## src/rtl/flex_counter_updown.sv

```systemverilog
// Up/down counter between 1 and a runtime rollover value, with registered terminal flags and a wrap-event counter.
// Latency: every input acts on the next rising edge, outputs purely registered; no backpressure, a step is taken whenever enabled.
module flex_counter_updown #(
  parameter int NUM_CNT_BITS = 4,
  parameter int WRAP_BITS    = 4,
  parameter int SATURATE     = 0
) (
  input  logic                    clk,
  input  logic                    n_rst,
  input  logic                    clear,
  input  logic                    load,
  input  logic [NUM_CNT_BITS-1:0] load_val,
  input  logic                    count_enable,
  input  logic                    count_up,
  input  logic [NUM_CNT_BITS-1:0] rollover_val,
  output logic [NUM_CNT_BITS-1:0] count_out,
  output logic                    rollover_flag,
  output logic                    bottom_flag,
  output logic                    wrap_pulse,
  output logic [WRAP_BITS-1:0]    wrap_count
);

  localparam logic [NUM_CNT_BITS-1:0] ONE = NUM_CNT_BITS'(1);

  logic [NUM_CNT_BITS-1:0] count_q, count_d;
  logic                    rollover_flag_q, rollover_flag_d;
  logic                    bottom_flag_q, bottom_flag_d;
  logic                    wrap_pulse_q, wrap_pulse_d;
  logic [WRAP_BITS-1:0]    wrap_count_q, wrap_count_d;
  logic                    wrap_step;

  always_comb begin
    count_d         = count_q;
    rollover_flag_d = 1'b0;
    bottom_flag_d   = 1'b0;
    wrap_pulse_d    = 1'b0;
    wrap_count_d    = wrap_count_q;
    wrap_step       = 1'b0;

    if (clear) begin
      count_d      = '0;
      wrap_count_d = '0;
    end else begin
      if (load) begin
        count_d = load_val;
      end else if (count_enable && (rollover_val != '0)) begin
        if (count_up) begin
          // >= rather than an overflow test: a loaded value above rollover_val wraps too
          if (count_q < rollover_val) begin
            count_d = count_q + ONE;
          end else if (SATURATE != 0) begin
            count_d = rollover_val;
          end else begin
            count_d   = ONE;
            wrap_step = 1'b1;
          end
        end else begin
          if (count_q > ONE) begin
            count_d = count_q - ONE;
          end else if (SATURATE == 0) begin
            count_d   = rollover_val;
            wrap_step = 1'b1;
          end
        end
      end

      rollover_flag_d = (count_d == rollover_val);
      bottom_flag_d   = (count_d == ONE);
      wrap_pulse_d    = wrap_step;
      if (wrap_step && (wrap_count_q != '1)) begin
        wrap_count_d = wrap_count_q + WRAP_BITS'(1);
      end
    end
  end

  always_ff @(posedge clk or negedge n_rst) begin
    if (!n_rst) begin
      count_q         <= '0;
      rollover_flag_q <= 1'b0;
      bottom_flag_q   <= 1'b0;
      wrap_pulse_q    <= 1'b0;
      wrap_count_q    <= '0;
    end else begin
      count_q         <= count_d;
      rollover_flag_q <= rollover_flag_d;
      bottom_flag_q   <= bottom_flag_d;
      wrap_pulse_q    <= wrap_pulse_d;
      wrap_count_q    <= wrap_count_d;
    end
  end

  assign count_out     = count_q;
  assign rollover_flag = rollover_flag_q;
  assign bottom_flag   = bottom_flag_q;
  assign wrap_pulse    = wrap_pulse_q;
  assign wrap_count    = wrap_count_q;

endmodule
```

## config.mk

```make
export PLATFORM = asap7
export DESIGN_NAME = flex_counter_updown
export DESIGN_NICKNAME = d
export VERILOG_FILES = /design/src/rtl/flex_counter_updown.sv
export SDC_FILE = /design/constraint.sdc
export NUM_CORES = 1
export LEC_CHECK = 0
export BUFFER_PORTS_ARGS = -buffer_cell BUFx4_ASAP7_75t_R
export CAP_MARGIN = 40
export CORE_UTILIZATION = 35
export CORNER = BC
export DETAILED_ROUTE_END_ITERATION = 6
export HOLD_SLACK_MARGIN = 15.0
export PLACE_DENSITY = 0.67
export SLEW_MARGIN = 5
export SYNTH_ARGS = -nofsm -noshare
export SYNTH_HDL_FRONTEND = slang
export SYNTH_SLANG_ARGS = --single-unit
```

## constraint.sdc

```tcl
# times in ps, capacitances in fF
create_clock -name clk -period 240 [get_ports clk]
set_input_delay 12 -clock clk [delete_from_list [all_inputs] [get_ports clk]]
set_output_delay 12 -clock clk [all_outputs]
set_load 2 [all_outputs]
```

==> impl_metrics.env, run 1 <==
export IMPL_fin_nets=197
export IMPL_vias=1419
export IMPL_chipWidth_um=8.966
export IMPL_cp_data_required_time_ps=265
export IMPL_yosys_cell_types_count=38
export IMPL_internal_power_uw=123.6
export IMPL_drv_cap=0
export IMPL_core_um2=46.66
export IMPL_drive_gt1_frac=0.4560
export IMPL_syn_area_per_cell_um2=0.1249
export IMPL_switching_power_uw=77.90
export IMPL_p_clk_frac=0.224
export IMPL_antenna_cells=0
export IMPL_io_pins=25
export IMPL_worst_clock_skew_ps=1.542
export IMPL_path_clk_slew_ps=16
export IMPL_synthTopCellsByCount="INVx1 (16), DFFASRHQNx1 (11), NOR2x1 (8), OR3x1 (8)"
export IMPL_synth_cell_area_um2=16.99
export IMPL_synthesis_instances=136
export IMPL_tns_ps=0
export IMPL_peakVddDrop_v=0.001698
export IMPL_die_area_um2=80.39
export IMPL_power_share_switching=0.3865
export IMPL_cts_sinks=11
export IMPL_hold_viol_final=0
export IMPL_critical_path_class="flop to flop"
export IMPL_finalCriticalPeriod_ps=235.1
export IMPL_setup_viol=0
export IMPL_cts_setup_buffers=0
export IMPL_syn2layout_area_growth_pct=29.10
export IMPL_synth_most_common_cell="INVx1"
export IMPL_p_leak_uw=0.01210
export IMPL_synth_area_leader_cell="DFFASRHQNx1"
export IMPL_crit_buf_inv=0
export IMPL_post_drt_wl_per_cell_um=1.547
export IMPL_drc_errors=0
export IMPL_antenna_left=0
export IMPL_root_buffer="BUFx2"
export IMPL_row_count=25
export IMPL_worst_path_max_fanout=8
export IMPL_dp_hpwl_um=289.3
export IMPL_gp_congestion=0.4806
export IMPL_synth_seq_cells=11
export IMPL_h_tree_depth=1
export IMPL_worstPathCellList="AND2x4 -> OR4x1 -> OA21x2 -> OR5x1 -> OR3x1 -> OA211x2"
export IMPL_initial_utilization=0.3641
export IMPL_arrival_ps=260
export IMPL_grt_pass1_wl_um=596
export IMPL_yosysSeqAreaShare=0.2455
export IMPL_yosysWarnings=1
export IMPL_drt_total_wl_um=359
export IMPL_status="finished, final reports clean"
export IMPL_grt_max_degree=18
export IMPL_power_density_mw_per_mm2=9191
export IMPL_detail_route_first_pass_iterations=2
export IMPL_synth_async_reset_ratio=1.000
export IMPL_synth_top_area_frac=0.2455
export IMPL_slew_violations=0
export IMPL_crit_path_max_incr_delay_ps=66
export IMPL_finalCritPeriodShare=0.9798
export IMPL_overflow=0
export IMPL_comb_power_share=0.515
export IMPL_rsz0062_at_grt="no"
export IMPL_crit_path_end_kind="flop"
export IMPL_grt_pass1_vias=1338
export IMPL_path_delay_family="simple AND/OR/NAND/NOR gates"
export IMPL_synth_area_top_cells="DFFASRHQNx1 (25%), OA211x2 (4.8%), AOI211x1 (4.1%), AOI21x1 (4.1%), INVx1 (4.1%)"
export IMPL_relSlewSlack=0.8135
export IMPL_viasPerCell=6.116
export IMPL_numCtsBuffers=3
export IMPL_ys_flop_type="DFFASRHQNx1"
export IMPL_clkLatencyLatePin_ps=29
export IMPL_worst_slew_pin_slew_ps=59.67
export IMPL_critPathLaunchType="flop"
export IMPL_port_buffer_count=24
export IMPL_slowest_stage="DFFASRHQNx1"
export IMPL_cts_tree="built"
export IMPL_place_ws_ps=9.443
export IMPL_hp_class="input pin to async pin"
export IMPL_grt_use_total=0.05911
export IMPL_seqPwrFrac=0.261
export IMPL_clockBufferDepth=2
export IMPL_fmax_mhz=4253
export IMPL_chipHeight_um=8.966
export IMPL_drt_initial_drc_count=23
export IMPL_setup_ws_ps=4.853
==> cell usage in the layout, fill, tap and decap left out, drive strengths merged <==
cell       instances
OR2                6
NAND2              5
AND3               8
DFFASRHQN         11
AO21               7
AOI21              6
BUF               46
AND4               3
XNOR2              4
OR5                1
NAND3              3
XOR2               2
OA31               1
NOR2               8
OR4                5
NOR3               1
OA22               2
OA21               2
OAI21              1
AND5               1
TIEHI             11
AOI211             4
AO211              1
OR3                8
INV               17
AND2               8
OA211              7
AOI22              3
==> state kept, by name, indices dropped and copies added, names as in the netlist <==
register,cells
rollover_flag,1
wrap_pulse,1
count_out,4
wrap_count,4
bottom_flag,1
==> power by group through the flow <==
stage / Sequential, uW / Clock (uW) / Combinational [uW]
2_1_floorplan: 50.2 / 0 / 81.9
3_3_place_gp: 53.4 / 0 / 98.4
3_5_place_dp: 53.6 / 0 / 99.0
4_1_cts: 52.5 / 46.0 / 104
5_1_grt: 52.8 / 47.8 / 108
6_report: 52.6 / 45.2 / 104
==> stage by stage <==
| stage | util | instance area [um^2] | power (uW) | instances | hold slack (ps) |
|---|---|---|---|---|---|
| 2_1_floorplan | - | 17.42 | 132.1 | 146 | -4.904 |
| 3_3_place_gp | 0.4450 | 20.76 | 151.8 | 216 | 21.60 |
| 3_5_place_dp | 0.4450 | 20.76 | 152.6 | 216 | 21.48 |
| 4_1_cts | 0.4700 | 21.93 | 202.3 | 232 | 20.61 |
| 5_1_grt | 0.4700 | 21.93 | 208.4 | 232 | 21.42 |
| 6_report | 0.4700 | 21.93 | 201.5 | 232 | 20.45 |
==> layout make-up <==
type / instances / area (um^2)
clock buffer: 4 / 0.2916
fill: 263 / 24.73
inverter: 17 / 0.7582
multi-input combinational: 97 / 10.92
sequential: 11 / 4.170
tap: 50 / 1.458
tie: 11 / 0.4811
timing repair buffer: 42 / 3.849
==> logic make-up after synthesis <==
kind of cell	after synthesis	synth area share
simple gates	57	0.3305
buf+inv	27	0.1090
other cells	1	0.002575
flops	11	0.2455
compound gates	34	0.2549
xor+xnor	6	0.05751
==> final timing paths <==
path | start | to | slack (ps) | cells past startpoint
min in group clk | rollover_val[0] | rollover_flag | 23 | 3
worst min register to register | wrap_count[3] | wrap_count[3] | 48 | 1
max in group asynchronous | n_rst | wrap_count[0] | 208 | 4
worst max-delay path | count_out[3] | wrap_count[1] | 5 | 6
worst max register to register | count_out[3] | wrap_count[1] | 5 | 6
worst min-delay path | n_rst | count_out[2] | 20 | 4
==> worst reg2reg max path, stage by stage (launching register included) <==
cell         delay, ps
DFFASRHQNx1         66
AND2x4              25
OR4x1               28
OA21x2              21
OR5x1               42
OR3x1               24
OA211x2             25
==> timing repair <==
| item | 4_1_cts | 5_1_grt |
|---|---|---|
| hold buffers | 12 | 0 |
| hold endpoints to repair | 19 | 0 |
| resized for setup | 0 | 0 |
==> layer usage <==
layer / wire length (um) / part of all wire / GRT usage / vias up
M1: - / - / - / 552
M2: 127 / 0.35 / 0.1281 / 764
M3: 178 / 0.50 / 0.1231 / 90
M4: 40 / 0.11 / 0.01364 / 13
M5: 13 / 0.036 / 0.02088 / 0
M6: 0 / 0 / 0 / 0
M7: 0 / 0 / 0 / -
No activity file was read; power rests on OpenSTA's default activity.
==> run 2, diff against run 1 <==
--- a/config.mk
+++ b/config.mk
@@ -5,6 +5,7 @@
 export SDC_FILE = /design/constraint.sdc
 export NUM_CORES = 1
 export LEC_CHECK = 0
+export ABC_AREA = 1
 export BUFFER_PORTS_ARGS = -buffer_cell BUFx4_ASAP7_75t_R
 export CAP_MARGIN = 40
 export CORE_UTILIZATION = 35
==> run 2 against run 1 <==
Clock skew rose by 0.42 ps. Critical path type unchanged. Critical endpoint is now wrap_count[2]. Largest power group unchanged. Count of clock-buffer cells in the layout did not move. Maximum frequency rose by 5.7%. Critical path depth rose by 3. Sequential share of layout area fell by 0.42 points. Wire length fell by 13%.
==> impl_metrics.env, run 2 <==
export IMPL_clockBufferDepth=2
export IMPL_yosysSeqAreaShare=0.2318
export IMPL_crit_path_max_incr_delay_ps=69
export IMPL_gp_congestion=0.5249
export IMPL_dr_wl_m4_um=14
export IMPL_initial_utilization=0.3596
export IMPL_critPathLaunchType="flop"
export IMPL_hold_viol_final=0
export IMPL_dp_hpwl_um=268.3
export IMPL_p_leak_uw=0.01167
export IMPL_root_buffer="BUFx2"
export IMPL_path_delay_family="simple AND/OR/NAND/NOR gates"
export IMPL_syn_area_per_cell_um2=0.1192
export IMPL_antenna_left=0
export IMPL_synth_top_area_frac=0.2318
export IMPL_slowest_stage="DFFASRHQNx1"
export IMPL_overflow=0
export IMPL_cts_tree="built"
export IMPL_worst_clock_skew_ps=1.965
export IMPL_drive_gt1_frac=0.3421
export IMPL_worstPathCellList="XOR2x1 -> NAND2x1 -> OAI21x1 -> AND2x4 -> NAND3x2 -> INVx3 -> NAND2x1 -> OAI21x1 -> NOR2x2"
export IMPL_chipWidth_um=9.169
export IMPL_m3_length_um=153
export IMPL_fin_nets=205
export IMPL_synth_cell_area_um2=17.99
export IMPL_chipHeight_um=9.169
export IMPL_antenna_cells=0
export IMPL_synth_seq_cells=11
export IMPL_grt_pass1_vias=1281
export IMPL_viasPerCell=5.095
export IMPL_instances_no_fill=242
export IMPL_finalPower_uw=202.3
export IMPL_path_clk_slew_ps=16
export IMPL_synth_async_reset_ratio=1.000
export IMPL_peakVddDrop_v=0.001552
export IMPL_worst_path_max_fanout=8
export IMPL_relSlewSlack=0.7772
export IMPL_slew_violations=0
export IMPL_synthesis_instances=151
export IMPL_grt_max_degree=12
export IMPL_core_um2=50.04
export IMPL_finalCritPeriodShare=0.9267
export IMPL_drv_cap=0
export IMPL_status="finished, final reports clean"
export IMPL_crit_buf_inv=1
export IMPL_grt_use_total=0.05057
export IMPL_io_pins=25
export IMPL_tns_ps=0
export IMPL_row_count=26
export IMPL_critical_path_class="flop to flop"
export IMPL_h_tree_depth=1
export IMPL_finalInstanceArea_um2=22.42
export IMPL_setup_viol=0
export IMPL_cp_data_required_time_ps=257
export IMPL_hp_class="input pin to flop"
export IMPL_layout_commonest_cell="INVx1"
export IMPL_synth_most_common_cell="INVx1"
export IMPL_wl_m2_um=133
export IMPL_worst_slew_pin_slew_ps=71.31
export IMPL_vias=1233
export IMPL_drc_errors=0
export IMPL_fmax_mhz=4496
export IMPL_post_drt_wl_per_cell_um=1.298
export IMPL_rsz0062_at_grt="no"
export IMPL_ys_flop_type="DFFASRHQNx1"
export IMPL_numCtsBuffers=3
export IMPL_place_area_um2=21.70
export IMPL_final_cell_mix="INVx1 (26), BUFx4 (24), NAND2x1 (19), NOR2x1 (18), AOI21x1 (15)"
export IMPL_port_buffer_count=24
export IMPL_synthTopCellsByCount="INVx1 (26), NAND2x1 (19), NOR2x1 (18)"
export IMPL_yosys_cell_types_count=31
export IMPL_drt_initial_drc_count=4
export IMPL_finalCriticalPeriod_ps=222.4
export IMPL_detail_route_first_pass_iterations=2
export IMPL_yosysWarnings=1
export IMPL_grt_pass1_wl_um=559
export IMPL_synth_area_leader_cell="DFFASRHQNx1"
export IMPL_arrival_ps=239
export IMPL_drt_total_wl_um=314
export IMPL_setup_ws_ps=17.59
export IMPL_dpl_cell_count=232
export IMPL_crit_path_end_kind="flop"
export IMPL_place_ws_ps=19.29
export IMPL_syn2layout_area_growth_pct=24.63
export IMPL_synth_area_top_cells="DFFASRHQNx1 (23%), AOI21x1 (9.7%), NAND2x1 (9.2%), OAI21x1 (9.1%), NOR2x1 (8.8%)"
export IMPL_die_area_um2=84.07
export IMPL_cts_sinks=11
export IMPL_clkLatencyLatePin_ps=30
export IMPL_power_density_mw_per_mm2=9020
run 2: cell type report:
type                            count  area, um^2
Fill cell                         272       27.61
Multi-Input combinational cell     99       11.20
Sequential cell                    11       4.170
Timing Repair Buffer               32       3.062
Inverter                           33       1.706
Tap cell                           52       1.516
Tie cell                           11      0.4811
Clock buffer                        4      0.2916
run 2: routing by layer:
metal / vias up / track usage / share of wire
M1: 517 / - / -
M4: 14 / 0.01389 / 0.045
M3: 39 / 0.1030 / 0.49
M5: 0 / 0.01752 / 0.035
M7: - / 0 / 0
M6: 0 / 0 / 0
M2: 663 / 0.1100 / 0.42
run 2: path summary, 6_finish.rpt:
path                          startpoint       endpoint  slack, ps  cells past startpoint
max reg2reg                 count_out[3]  wrap_count[2]         18                      9
min                          load_val[0]   count_out[0]         17                      5
max                         count_out[3]  wrap_count[2]         18                      9
min reg2reg                wrap_count[3]  wrap_count[3]         40                      1
max in group asynchronous          n_rst   count_out[1]        206                      4
min in group asynchronous          n_rst  wrap_count[2]         20                      4
run 2: worst register-to-register path: stages, from the launching register on:
cell and delay (ps):
DFFASRHQNx1 69, XOR2x1 32, NAND2x1 14, OAI21x1 17, AND2x4 23, NAND3x2 13, INVx3 10, NAND2x1 13
OAI21x1 12, NOR2x2 8
run 2: kinds of logic (layout without fill, tap and decap cells):
| logic type | Yosys count | count (layout) | synth area share |
|---|---|---|---|
| flip-flops | 11 | 11 | 0.2318 |
| other | 1 | 11 | 0.002431 |
| buffers and inverters | 40 | 69 | 0.1434 |
| XOR/XNOR | 7 | 7 | 0.06402 |
| AND/OR/NAND/NOR | 57 | 57 | 0.3395 |
| AO/OA/AOI/OAI | 35 | 35 | 0.2188 |
run 2: through the flow:
step | utilization | hold WS, ps
after floorplan | - | -4.904
after global placement | 0.4336 | 21.61
after detailed placement | 0.4336 | 21.58
after CTS | 0.4481 | 17.20
after global routing | 0.4481 | 17.47
final | 0.4481 | 17.06
run 2: report_power, final:
part	total [uW]	internal (uW)	switching (uW)
Clock	44.8	22.1	22.8
Sequential	52.6	46.5	6.10
Combinational	105	44.0	60.8
Total	202	113	89.6
run 2: timing repair:
| item | CTS | global route |
|---|---|---|
| hold buffers | 6 | 0 |
| setup buffers | 0 | 0 |
| gates resized for setup | 0 | 0 |
| hold endpoints to repair | 20 | 0 |
==> run 3, diff against run 2 <==
--- a/config.mk
+++ b/config.mk
@@ -12,7 +12,7 @@
 export CORNER = BC
 export DETAILED_ROUTE_END_ITERATION = 6
 export HOLD_SLACK_MARGIN = 15.0
-export PLACE_DENSITY = 0.67
+export PLACE_DENSITY = 0.52
 export SLEW_MARGIN = 5
 export SYNTH_ARGS = -nofsm -noshare
 export SYNTH_HDL_FRONTEND = slang
==> run 3 against run 2 <==
First-iteration DRC count grew to 7.0 times the previous value. Core utilization rose by 0.32 points. Maximum frequency fell by 2.1%. Largest power group unchanged. Worst hold slack got worse by 1.5 ps. Sequential share of layout area shrank 0.13 points. Final area grew 0.72%. Worst setup slack lost 4.7 ps. Cell count stayed put. Count of clock-buffer cells in the layout is the same. Combinational power hardly changed. Power grew 13%. Clock skew fell by 0.11 ps.
==> impl_metrics.env, run 3 (synthesis results as in run 2) <==
export IMPL_path_delay_family="simple AND/OR/NAND/NOR gates"
export IMPL_path_clk_slew_ps=17
export IMPL_vias=1270
export IMPL_root_buffer="BUFx2"
export IMPL_row_count=26
export IMPL_clockBufferDepth=2
export IMPL_critPathLaunchType="flop"
export IMPL_r2r_slack_ps=13
export IMPL_slowest_stage="DFFASRHQNx1"
export IMPL_core_um2=50.04
export IMPL_die_area_um2=84.07
export IMPL_worstPathCellList="XOR2x1 -> NAND2x1 -> OAI21x1 -> AND2x4 -> NAND3x2 -> INVx3 -> NAND2x1 -> OAI21x1 -> NOR2x2"
export IMPL_worst_clock_skew_ps=1.851
export IMPL_cts_tree="built"
export IMPL_initial_utilization=0.3596
export IMPL_cts_setup_buffers=0
export IMPL_slew_violations=0
export IMPL_worst_slew_pin_slew_ps=71.80
export IMPL_fmax_mhz=4403
export IMPL_grt_pass1_vias=1243
export IMPL_arrival_ps=244
export IMPL_layout_commonest_cell="INVx1"
export IMPL_relSlewSlack=0.7756
export IMPL_drv_cap=0
export IMPL_drive_gt1_frac=0.3421
export IMPL_cp_data_required_time_ps=257
export IMPL_clkLatencyLatePin_ps=30
export IMPL_chipWidth_um=9.169
export IMPL_dp_hpwl_um=286.8
export IMPL_hold_viol_final=0
export IMPL_power_density_mw_per_mm2=10120
export IMPL_critical_path_class="flop to flop"
export IMPL_place_area_um2=21.70
export IMPL_gp_congestion=0.4927
export IMPL_hp_class="input pin to flop"
export IMPL_antenna_left=0
export IMPL_setup_viol=0
export IMPL_antenna_cells=0
export IMPL_rsz0062_at_grt="no"
export IMPL_crit_buf_inv=1
export IMPL_port_buffer_count=24
export IMPL_syn2layout_area_growth_pct=25.52
export IMPL_grt_max_degree=12
export IMPL_peakVddDrop_v=0.002595
export IMPL_finalCritPeriodShare=0.9464
export IMPL_crit_path_max_incr_delay_ps=69
export IMPL_drt_initial_drc_count=28
export IMPL_detail_route_first_pass_iterations=4
export IMPL_p_leak_uw=0.01185
export IMPL_cts_sinks=11
export IMPL_post_drt_wl_per_cell_um=1.384
export IMPL_finalInstanceArea_um2=22.58
export IMPL_io_pins=25
export IMPL_grt_use_total=0.05268
export IMPL_grt_pass1_wl_um=575
export IMPL_chipHeight_um=9.169
export IMPL_finalCriticalPeriod_ps=227.1
export IMPL_fin_nets=205
export IMPL_final_cell_mix="INVx1 (26), BUFx4 (24), NAND2x1 (19), NOR2x1 (18), AOI21x1 (15)"
export IMPL_drt_total_wl_um=335
export IMPL_drc_errors=0
export IMPL_h_tree_depth=1
export IMPL_status="finished, final reports clean"
export IMPL_numCtsBuffers=3
export IMPL_viasPerCell=5.248
export IMPL_tns_ps=0
export IMPL_crit_path_end_kind="flop"
export IMPL_overflow=0
export IMPL_worst_path_max_fanout=8
run 3: cell count changes in the layout (fill, tap and decap cells not counted):
cell	previous run	this run
BUFx12	0	1
BUFx2	10	9
run 3: path summary, 6_finish.rpt:
check,endpoint,from,cells after the start
min in group asynchronous,rollover_flag,n_rst,4
max,wrap_count[2],count_out[3],9
min reg2reg,wrap_count[3],wrap_count[3],1
min,count_out[0],load_val[0],5
max reg2reg,wrap_count[2],count_out[3],9
max in group asynchronous,count_out[2],n_rst,4
run 3: final cells by class:
type | count | area [um^2]
Tap cell | 52 | 1.516
Timing Repair Buffer | 32 | 3.062
Sequential cell | 11 | 4.170
Inverter | 33 | 1.706
Tie cell | 11 | 0.4811
Clock buffer | 4 | 0.4520
Fill cell | 282 | 27.45
Multi-Input combinational cell | 99 | 11.20
run 3: power breakdown:
group          switching [uW]  internal, uW  total (uW)  leakage (uW)
Clock                    25.5          44.7        70.2      0.000359
Combinational            60.7          44.1         105        0.0103
Sequential               7.00          46.4        53.4       0.00114
Total                    93.2           135         228        0.0118
run 3: what timing repair did:
item                                   in CTS  in global routing
hold buffers                                6                  0
endpoints found under the hold margin      20                  0
gates resized for setup                     0                  0
run 3: metal layers:
| layer | up-vias | global-route usage | wire length [um] |
|---|---|---|---|
| M7 | - | 0 | 0 |
| M6 | 0 | 0 | 0 |
| M5 | 0 | 0.008008 | 7 |
| M4 | 14 | 0.02011 | 22 |
| M3 | 46 | 0.09971 | 165 |
| M2 | 693 | 0.1273 | 140 |
| M1 | 517 | - | - |
run 3: worst min-delay path, stage by stage:
cell and delay [ps]:
BUFx4 16, NOR2x1 7, INVx1 7, NAND2x2 10, NOR2x2 7
run 3: through the flow:
step                      cells  setup slack [ps]    util  hold slack (ps)  total power (uW)
after floorplan             161             50.41       -           -4.904             138.9
after global placement      232             16.58  0.4336            21.21             157.5
after detailed placement    232             16.01  0.4336            21.45             158.0
after CTS                   242             12.96  0.4513            15.60             229.9
after global routing        242             6.215  0.4513            16.19             237.1
final                       242             12.87  0.4513            15.59             228.5
